## src/rtl/hazard_ctrl_param.sv

```systemverilog
// Hazard controller for the 16-bit pipeline: operand/store-data forwarding,
// counted load-use stall, counted branch flush, global stop and perf counters.
module hazard_ctrl_param #(
    parameter int REG_WIDTH       = 4,
    parameter int LU_STALL_CYCLES = 1,
    parameter int BR_FLUSH_CYCLES = 3,
    parameter int CNT_WIDTH       = 16
) (
    input  logic                 clk,
    input  logic                 rst,
    input  logic [REG_WIDTH-1:0] rsD,
    input  logic [REG_WIDTH-1:0] rtD,
    input  logic                 useRsD,
    input  logic                 useRtD,
    input  logic [REG_WIDTH-1:0] rsE,
    input  logic [REG_WIDTH-1:0] rtE,
    input  logic [REG_WIDTH-1:0] WriteRegE,
    input  logic [REG_WIDTH-1:0] WriteRegM,
    input  logic [REG_WIDTH-1:0] WriteRegW,
    input  logic                 RegWriteM,
    input  logic                 RegWriteW,
    input  logic [REG_WIDTH-1:0] rsM,
    input  logic                 MemReadE,
    input  logic                 MemReadW,
    input  logic                 MemWriteM,
    input  logic                 stop,
    input  logic                 PCSrc,
    input  logic                 jump,
    output logic [1:0]           alu_src1,
    output logic [1:0]           alu_src2,
    output logic                 mem_src,
    output logic                 pcstall,
    output logic                 IF_IDstall,
    output logic                 ID_EXstall,
    output logic                 EX_MEMstall,
    output logic                 MEM_WBstall,
    output logic                 flushIF_ID,
    output logic                 flushID_EX,
    output logic                 flushEX_MEM,
    output logic                 br_busy,
    output logic [CNT_WIDTH-1:0] stall_count,
    output logic [CNT_WIDTH-1:0] flush_count
);

    localparam int BR_W      = (BR_FLUSH_CYCLES > 1) ? $clog2(BR_FLUSH_CYCLES) : 1;
    localparam int LU_W      = (LU_STALL_CYCLES > 2) ? $clog2(LU_STALL_CYCLES - 1) : 1;
    localparam int BR_LAST_I = (BR_FLUSH_CYCLES > 1) ? BR_FLUSH_CYCLES - 1 : 0;
    localparam int LU_LAST_I = (LU_STALL_CYCLES > 2) ? LU_STALL_CYCLES - 2 : 0;
    localparam logic [BR_W-1:0] BR_LAST = BR_LAST_I[BR_W-1:0];
    localparam logic [LU_W-1:0] LU_LAST = LU_LAST_I[LU_W-1:0];

    typedef enum logic {B_IDLE, B_FLUSH}   br_state_t;
    typedef enum logic {LU_IDLE, LU_STALL} lu_state_t;

    br_state_t           br_state;
    lu_state_t           lu_state;
    logic [BR_W-1:0]     br_cnt;
    logic [LU_W-1:0]     lu_cnt;
    logic                br_event;
    logic                br_active;
    logic                lu_hazard;
    logic                lu_start;
    logic                lu_active;

    // MEM result is younger than WB, so it wins when both match.
    function automatic logic [1:0] fwd_sel(input logic [REG_WIDTH-1:0] src);
        if (src != '0 && src == WriteRegM && RegWriteM)
            return 2'b01;
        else if (src != '0 && src == WriteRegW && RegWriteW)
            return 2'b10;
        else
            return 2'b00;
    endfunction

    function automatic logic [CNT_WIDTH-1:0] sat_inc(input logic [CNT_WIDTH-1:0] v);
        return (&v) ? v : v + CNT_WIDTH'(1);
    endfunction

    always_comb begin
        br_event  = (br_state == B_IDLE) && PCSrc && !stop;
        br_active = br_event || (br_state == B_FLUSH);
        lu_hazard = MemReadE && (WriteRegE != '0) &&
                    ((useRsD && rsD == WriteRegE) || (useRtD && rtD == WriteRegE));
        lu_start  = (lu_state == LU_IDLE) && lu_hazard && !br_active && !stop;
        lu_active = !stop && !br_active && (lu_start || lu_state == LU_STALL);
    end

    // Every output is forced low while reset is held.
    assign alu_src1    = rst ? fwd_sel(rsE) : 2'b00;
    assign alu_src2    = rst ? fwd_sel(rtE) : 2'b00;
    assign mem_src     = rst && (rsM != '0) && (rsM == WriteRegW) && MemReadW && MemWriteM;
    assign pcstall     = rst && (stop || lu_active);
    assign IF_IDstall  = rst && (stop || lu_active);
    assign ID_EXstall  = rst && stop;
    assign EX_MEMstall = rst && stop;
    assign MEM_WBstall = rst && stop;
    assign flushIF_ID  = rst && jump && !stop;
    assign flushID_EX  = rst && lu_active;
    assign flushEX_MEM = rst && br_active && !stop;
    assign br_busy     = rst && (br_state == B_FLUSH);

    // Branch flush FSM: the accepting cycle counts as the first flush cycle.
    always_ff @(posedge clk or negedge rst) begin
        if (!rst) begin
            br_state    <= B_IDLE;
            br_cnt      <= '0;
            flush_count <= '0;
        end else if (!stop) begin
            case (br_state)
                B_IDLE: begin
                    if (PCSrc) begin
                        flush_count <= sat_inc(flush_count);
                        br_cnt      <= BR_W'(1);
                        if (BR_FLUSH_CYCLES > 1)
                            br_state <= B_FLUSH;
                    end
                end
                B_FLUSH: begin
                    if (br_cnt == BR_LAST) begin
                        br_state <= B_IDLE;
                        br_cnt   <= '0;
                    end else begin
                        br_cnt <= br_cnt + BR_W'(1);
                    end
                end
                default: br_state <= B_IDLE;
            endcase
        end
    end

    // Load-use FSM: the detecting cycle is the first bubble; a redirect aborts it.
    always_ff @(posedge clk or negedge rst) begin
        if (!rst) begin
            lu_state    <= LU_IDLE;
            lu_cnt      <= '0;
            stall_count <= '0;
        end else if (!stop) begin
            if (lu_active)
                stall_count <= sat_inc(stall_count);
            if (br_active) begin
                lu_state <= LU_IDLE;
                lu_cnt   <= '0;
            end else if (lu_start) begin
                lu_cnt <= '0;
                if (LU_STALL_CYCLES > 1)
                    lu_state <= LU_STALL;
            end else if (lu_state == LU_STALL) begin
                if (lu_cnt == LU_LAST) begin
                    lu_state <= LU_IDLE;
                    lu_cnt   <= '0;
                end else begin
                    lu_cnt <= lu_cnt + LU_W'(1);
                end
            end
        end
    end

endmodule

```

## config.mk

```make
export PLATFORM = ihp-sg13g2
export DESIGN_NAME = hazard_ctrl_param
export DESIGN_NICKNAME = d
export VERILOG_FILES = /design/src/rtl/hazard_ctrl_param.sv
export SDC_FILE = /design/constraint.sdc
export NUM_CORES = 1
export LEC_CHECK = 0
export BUFFER_PORTS_ARGS = -buffer_cell sg13g2_buf_4
export CAP_MARGIN = 40
export CORE_ASPECT_RATIO = 1.75
export CORE_MARGIN = 30
export CORE_UTILIZATION = 35
export DETAILED_ROUTE_END_ITERATION = 16
export PLACE_DENSITY = 0.57
export SYNTH_ARGS = -nofsm -noshare
export SYNTH_HDL_FRONTEND = slang
export SYNTH_SLANG_ARGS = --single-unit
```

## constraint.sdc

```tcl
create_clock -name clk -period 2.3 [get_ports clk]
set_clock_uncertainty 0.05 [all_clocks]
set_input_delay 0.115 -clock clk [delete_from_list [all_inputs] [get_ports clk]]
set_output_delay 0.115 -clock clk [all_outputs]
set_load 0.03 [all_outputs]
```

==> reports/qor.yml, run 1 <==
reg2reg_depth: 7
ant_nets: 0
avgRoutedWirePerCell_microns: 29.1
ys_types: 31
io_buffers: 89
diodes: 0
grt_pass1_wl_microns: 14800
max-cap-violations: 0
area_delta_synth_final_pct: 38.2
nets: 377
fin_setup_tns_ns: 0
num_vias: 1856
max_freq_mhz: 648
cts_tree: "done"
io_pins: 90
fillerInstances: 649
dp_hpwl_microns: 8420
drt_iter0_markers: 82
use_metal3: 0.0788
final_area_sq_um: 5260
metal4_usage: 0
die_h_microns: 198
cts-root-buf: "buf_4"
synth_top_cell_area_share: 0.450
yosysWarnings: 1
routabilityCongestion: 0.581
netlist_instances: 230
end_kind: "flop"
slew_headroom: 0.907
cts_resized: 0
power.density_nw_per_um2: 309
crit_type: "flop to flop"
grt_max_degree: 9
drc: 0
cp_data_required_time_ns: 2.35
clkLatencyLatePin_ns: 0.22
drv_fanout: 0
antenna_found_initial: 0
tightest_slew_ns: 0.234
cts_setup_buffers: 0
cts-buffers-inserted: 9
layout-drive-gt1-share: 0.327
yosys.area.top_type: "dfrbpq_1"
cts.sinks: 35
seq_area_frac_synth: 0.450
ctsHoldBuffers: 0
critPathMaxFanout: 7
grt_most_used_layer: "Metal2"
rsz0062_at_grt: "no"
fin_crit_ns: 1.54
first_pass_iters: 4
leakage_uw: 0.366
clock_tree.buffer_depth: 2
ir_drop_uv: 1450
hp-class: "input port to async pin"
die_w_microns: 139
dpl-instance-area_sq_um: 5110
synthesis.area_sq_um: 3810
yosysMostFrequentCell: "dfrbpq_1"
finalSetupViolCount: 0
synth_area_leaders: "dfrbpq_1, xor2_1, xnor2_1"
critPathLaunchType: "flop"
syn_nets: 274
grt_usage: 0.0497
finalHoldViolations: 0
hold_slack_ns: 0.0564
synthFlopType: "dfrbpq_1"
crit_arrival_ns: 1.59
fin_util: 0.494
dieArea_sq_um: 27500
routed_wl_microns: 9770
avgSynthCellArea_sq_um: 16.6
initial_core_util: 0.358
use_metal2: 0.126
rows: 36
yosys-top-cells-count: "dfrbpq_1, xor2_1, xnor2_1"
ys_ff_latch: 35
slew_violations: 0
clk_pin_slew_worst_paths_ns: 0.04
h-tree-depth: 3
core_sq_um: 10600
grt_overflow: 0
tap_cells: 0
avgViaCountPerCell: 5.52
status: "complete, no violations"
first_global_vias: 2047
timing.final.crit_share: 0.671
==> kinds of logic (layout without fill, tap and decap cells) <==
| logic type | count (synthesis) | count (layout) | share of synthesized area |
|---|---|---|---|
| and+or+nand+nor | 111 | 111 | 0.292 |
| muxes | 2 | 2 | 0.00953 |
| xor gates and xnor gates | 43 | 43 | 0.164 |
| DFF | 35 | 35 | 0.450 |
| buffers and inverters | 20 | 126 | 0.0353 |
| AOI/OAI and AO/OA | 19 | 19 | 0.0495 |
==> worst max-delay path: stages, from the launching register on <==
cell,delay [ns]
dfrbpq_1,0.24
nor2_2,0.09
and4_1,0.20
nand4_1,0.22
a21o_1,0.24
buf_1,0.15
nor3_2,0.10
xor2_1,0.12
==> worst paths after layout <==
kind                                         to  slack (ns)            from
worst max-delay path             stall_count[6]        0.76        br_state
worst min-delay path             flush_count[8]        0.06             rst
worst max register to register   stall_count[6]        0.76        br_state
worst min register to register   stall_count[3]        0.25  stall_count[3]
max in group asynchronous       stall_count[11]        1.69             rst
min in group clk                       br_state        0.10            stop
==> layer usage <==
metal,wire (microns),part of all wire
Metal3,4520,0.46
Metal4,3,0.00031
Metal5,0,0
Metal2,5250,0.54
==> placed cells by master, fill, tap and decap left out, types with 2 or more instances in the layout <==
| cell | instances |
|---|---|
| and2_1 | 5 |
| nand3_1 | 9 |
| buf_1 | 8 |
| nor3_2 | 3 |
| nor2_1 | 16 |
| nor2_2 | 4 |
| mux2_1 | 2 |
| nand2b_1 | 4 |
| nand4_1 | 14 |
| o21ai_1 | 4 |
| xor2_1 | 22 |
| a21oi_1 | 11 |
| xnor2_1 | 21 |
| or2_2 | 2 |
| nor2b_1 | 6 |
| nand2_1 | 13 |
| buf_4 | 98 |
| nor4_1 | 3 |
| inv_1 | 20 |
| and3_1 | 7 |
| and4_1 | 6 |
| nor4_2 | 2 |
| dfrbpq_1 | 35 |
| nor3_1 | 14 |
==> where the power goes <==
part	switching [uW]	internal, uW	total, uW
logic	174	167	341
clock network	142	150	292
registers	61.8	930	992
==> sequential cells by signal, summed over array words and instances, names as in the netlist <==
register / flops
br_cnt: 2
br_state: 1
flush_count: 16
stall_count: 16
==> cell type report <==
class	instances	area, sq um	area share
repair buffers	97	1350	0.256
inverters	15	81.6	0.0155
flip-flops and latches	35	1710	0.326
clock buffers	9	131	0.0248
clock inverters	5	27.2	0.00517
multi-input cells	175	1960	0.372
==> per-stage QoR <==
| stage | worst slack (ns) | instances | power [uW] |
|---|---|---|---|
| 2_1_floorplan | 0.952 | 230 | 1160 |
| 3_3_place_gp | 0.834 | 322 | 1350 |
| 3_5_place_dp | 0.764 | 322 | 1350 |
| 4_1_cts | 0.747 | 336 | 1650 |
| 5_1_grt | 0.600 | 336 | 1710 |
| 6_report | 0.757 | 336 | 1630 |
No activity file was read; power rests on OpenSTA's default activity.
==> run 2, diff against run 1 <==
PLACE_DENSITY = 0.59   (was 0.57)
clock period = 1.24 ns   (was 2.3 ns; I/O delays follow)
==> reports/qor.yml, run 2 (synthesis results as in run 1) <==
ant_nets: 0
finalSetupViolCount: 13
dp_slack_ns: -0.0669
avgRoutedWirePerCell_microns: 26.3
routed_wl_microns: 10200
cts.sinks: 35
clock_tree.buffer_depth: 2
die_w_microns: 139
dp_hpwl_microns: 8760
wl_metal2_microns: 5540
status: "complete, but fails checks"
fillerInstances: 620
cpPeakStageDelay_ns: 0.19
fin_setup_tns_ns: -0.385
avgViaCountPerCell: 5.17
grt_pass1_wl_microns: 15400
tightest_slew_ns: 0.221
slew_headroom: 0.912
initial_core_util: 0.358
ctsHoldBuffers: 0
dp.cells: 356
num_vias: 2005
max_freq_mhz: 771
h-tree-depth: 3
drc: 0
die_h_microns: 198
first_pass_iters: 4
fin_crit_ns: 1.30
grt_usage: 0.0519
layout.cells.non_filler: 388
nets: 427
dieArea_sq_um: 27500
max-cap-violations: 0
area_delta_synth_final_pct: 51.5
antenna_found_initial: 0
critPathMaxFanout: 3
routabilityCongestion: 0.576
layout-drive-gt1-share: 0.361
rsz0062_at_grt: "yes"
slew_violations: 0
top_layer: "Metal4"
crit_type: "flop to primary output"
multi_input_area_sq_um: 2010
cts-root-buf: "buf_4"
hp-class: "input port to flop"
io_pins: 90
cp_data_required_time_ns: 1.13
path_cells: "nor2_2 -> and4_1 -> buf_1 -> nand4_1 -> nand2_2 -> o21ai_1 -> inv_2 -> buf_8"
final_area_sq_um: 5770
tap_cells: 0
finalHoldViolations: 0
end_kind: "primary output"
largestRegisters: "flush_count x16, stall_count x16, br_cnt x2"
diodes: 0
regArea_sq_um: 1740
wl_metal4_microns: 40
layout_commonest_cell: "buf_4"
rows: 36
violations: "negative setup slack"
ir_drop_uv: 9320
drv_fanout: 0
io_buffers: 89
crit_arrival_ns: 1.19
cts_tree: "done"
cts-buffers-inserted: 9
setup_ws_ns: -0.0573
grt_overflow: 0
layout.cells.most_common_list: "buf_4, buf_1, xor2_1, xnor2_1, dfrbpq_1"
timing.final.crit_share: 1.05
worst_path_max_delay_cell: "dfrbpq_2"
leakage_uw: 0.343
first_global_vias: 2164
grt_max_degree: 9
clkLatencyLatePin_ns: 0.23
core_sq_um: 10600
critPathLaunchType: "flop"
dpl-instance-area_sq_um: 5400
dr_wl_metal3_microns: 4630
drt_iter0_markers: 84
clk_pin_slew_worst_paths_ns: 0.04
power.density_nw_per_um2: 550
-- run 2: cell count changes in the layout (fill, tap and decap cells not counted), sizes merged --
cell / previous run / this run
buf: 106 / 158
-- run 2: layout make-up --
type | instances | share of cell area
inverters | 15 | 0.0145
flip-flops and latches | 35 | 0.301
repair buffers | 147 | 0.307
clock inverters | 5 | 0.00472
multi-input cells | 175 | 0.348
clock buffers | 11 | 0.0251
-- run 2: per-layer routing --
layer / GRT usage / up-vias
Metal5: 0 / -
Metal4: 0 / 0
Metal3: 0.0805 / 16
Metal2: 0.133 / 852
Metal1: - / 1137
-- run 2: stage by stage --
step	util	hold slack, ns	total power (uW)
floorplan	-	0.109	2180
global placement	0.507	0.221	2580
detailed placement	0.507	0.225	2590
CTS	0.534	0.0208	3180
global route	0.542	0.0184	3310
finish	0.542	0.0317	3170
-- run 2: worst max-delay path, delay by kind of cell (launching register included) --
family                 cells  cell delay, ns
AOI/OAI and AO/OA          1            0.08
buffers and inverters      3            0.24
DFF                        1            0.19
and+or+nand+nor            4            0.45
-- run 2: path summary, 6_finish.rpt --
kind | start | slack, ns | depth (start not counted) | endpoint
setup / recovery | br_state | -0.06 | 8 | pcstall
hold / removal | stop | 0.03 | 3 | br_state
setup reg to reg | br_state | -0.04 | 8 | stall_count[10]
hold reg to reg | stall_count[3] | 0.24 | 1 | stall_count[3]
max in group asynchronous | rst | 0.60 | 3 | flush_count[15]
min in group asynchronous | rst | 0.17 | 2 | flush_count[1]
-- run 2: where the power goes --
part | switching, uW | internal [uW] | total (uW)
clock network | 282 | 296 | 579
logic | 426 | 369 | 795
registers | 55.6 | 1750 | 1800
total | 764 | 2410 | 3170
-- run 2: what timing repair did --
item / in CTS / in global routing
endpoints found under the setup margin: 23 / 30
gates resized for setup: 12 / 5
cloned: 0 / 0
setup buffers: 9 / 9
pin swaps: 14 / 12
hold endpoints to repair: 0 / 0
==> run 3, diff against run 2 <==
BUFFER_PORTS_ARGS = unset   (was -buffer_cell sg13g2_buf_4)
CORE_MARGIN = 20   (was 30)
DONT_BUFFER_PORTS = 1   (was unset)
PLACE_DENSITY = 0.49   (was 0.59)
==> reports/qor.yml, run 3 (synthesis results as in run 1) <==
seqPwrFrac: 0.611
crit_buf_inv: 2
clk_pin_slew_worst_paths_ns: 0.04
routed_wl_microns: 8760
layout.cells.most_common_list: "buf_1, xor2_1, xnor2_1, dfrbpq_1, inv_1"
ir_drop_uv: 3120
cts-buffers-inserted: 9
grt_usage: 0.0574
wl_metal2_microns: 5180
layout_commonest_cell: "buf_1"
setup_ws_ns: -0.0709
cp_data_required_time_ns: 1.29
max_freq_mhz: 763
clock_power_share: 0.192
layout-drive-gt1-share: 0.177
multi_input_area_sq_um: 2010
path_cells: "nor2_2 -> and4_1 -> nand4_1 -> buf_2 -> a21o_2 -> buf_8 -> nor3_2 -> xor2_1"
worstSetupStartpoint: "br_state"
cpPeakStageDelay_ns: 0.20
clock_tree.buffer_depth: 2
area_delta_synth_final_pct: 22.3
critPathLaunchType: "flop"
dp_hpwl_microns: 6900
io_pins: 90
h-tree-depth: 3
num_vias: 1763
cts_tree: "done"
drc: 0
finalHoldViolations: 0
cp_top_family: "simple AND/OR/NAND/NOR gates"
critPathMaxFanout: 4
avgRoutedWirePerCell_microns: 28.3
routabilityCongestion: 0.569
worst_path_max_delay_cell: "and4_1"
first_global_vias: 1773
avgViaCountPerCell: 5.69
slew_violations: 0
tightest_slew_ns: 0.389
max-cap-violations: 0
grt_max_degree: 43
cts-root-buf: "buf_4"
nets: 350
antenna_found_initial: 0
drv_fanout: 1
crit_type: "flop to flop"
hold_start: "PCSrc"
hp-class: "input port to flop"
dp.cells: 282
diodes: 0
leakage_uw: 0.377
status: "complete, but fails checks"
first_pass_iters: 4
dieArea_sq_um: 21200
clkLatencyLatePin_ns: 0.22
timing.final.crit_share: 1.06
pwr-share-comb: 0.197
fin_crit_ns: 1.31
hold_slack_ns: 0.00948
ant_nets: 0
p_sw_uw: 689
largestRegisters: "flush_count x16, stall_count x16, br_cnt x2"
die_w_microns: 119
rows: 35
grt_overflow: 0
switching_share: 0.234
layout.cells.non_filler: 310
rr_startpoint: "br_state"
regArea_sq_um: 1740
end_kind: "flop"
initial_core_util: 0.368
p_int_uw: 2250
die_h_microns: 178
slew_headroom: 0.845
finalSetupViolCount: 20
grt_pass1_wl_microns: 12800
rsz0062_at_grt: "yes"
power.density_nw_per_um2: 631
io_buffers: 0
dr_wl_metal3_microns: 3550
fillerInstances: 636
tap_cells: 0
wl_metal4_microns: 39
core_sq_um: 10400
drt_iter0_markers: 70
cts.sinks: 35
violations: "max-fanout violations, negative setup slack"
crit_arrival_ns: 1.36
run 3: cell types whose count changed in the layout (fill, tap and decap cells not counted), moves of 2 or more:
cell           delta
buf_4            -87
dlygate4sd3_1     +5
buf_1             +2
nand2_1           +2
nand2_2           -2
run 3: power groups by stage:
stage	combinational, uW	sequential [uW]	clock, uW
2_1_floorplan	216	1960	0
3_3_place_gp	497	1820	0
3_5_place_dp	500	1820	0
4_1_cts	552	1800	585
5_1_grt	637	1800	632
6_report	579	1800	565
run 3: final cells by class:
class / instances / share of cell area
Inverter: 15 / 0.0179
Timing Repair Buffer: 70 / 0.143
Clock inverter: 5 / 0.00584
Multi-Input combinational cell: 175 / 0.431
Sequential cell: 35 / 0.373
Clock buffer: 10 / 0.0296
run 3: layer usage:
layer	share of wire	vias to the layer above	GRT usage
Metal1	-	979	-
Metal2	0.59	773	0.155
Metal3	0.40	11	0.0839
Metal4	0.0045	0	0
Metal5	0	-	0
run 3: stage by stage:
stage               total power (uW)   util  cell area [sq um]  TNS, ns  worst slack, ns
floorplan                       2180      -               3840  -0.0871          -0.0391
global placement                2310  0.408               4220   -0.614          -0.0689
detailed placement              2320  0.408               4220    -1.00          -0.0963
CTS                             2930  0.433               4480   -0.930          -0.0727
global route                    3070  0.450               4660    -2.56           -0.149
finish                          2940  0.450               4660   -0.857          -0.0709
run 3: worst paths after layout:
check                      depth (start not counted)  slack (ns)              to
setup reg to reg                                   8       -0.07  stall_count[2]
setup / recovery                                   8       -0.07  stall_count[2]
max in group asynchronous                          2        0.66  flush_count[4]
min in group asynchronous                          2        0.44  stall_count[1]
hold reg to reg                                    1        0.25       br_cnt[1]
hold / removal                                     3       0.009        br_state
run 3: worst reg2reg max path: stages (launching register included):
cell and delay [ns]:
dfrbpq_2 0.19, nor2_2 0.07, and4_1 0.20, nand4_1 0.13
buf_2 0.12, a21o_2 0.16, buf_8 0.09, nor3_2 0.07
xor2_1 0.11
run 3: what timing repair did:
action,CTS,global route
resized for setup,1,17
hold buffers,4,2
endpoints found under the hold margin,38,35
setup buffers,4,4
setup endpoints to repair,22,28
pin swaps,6,11
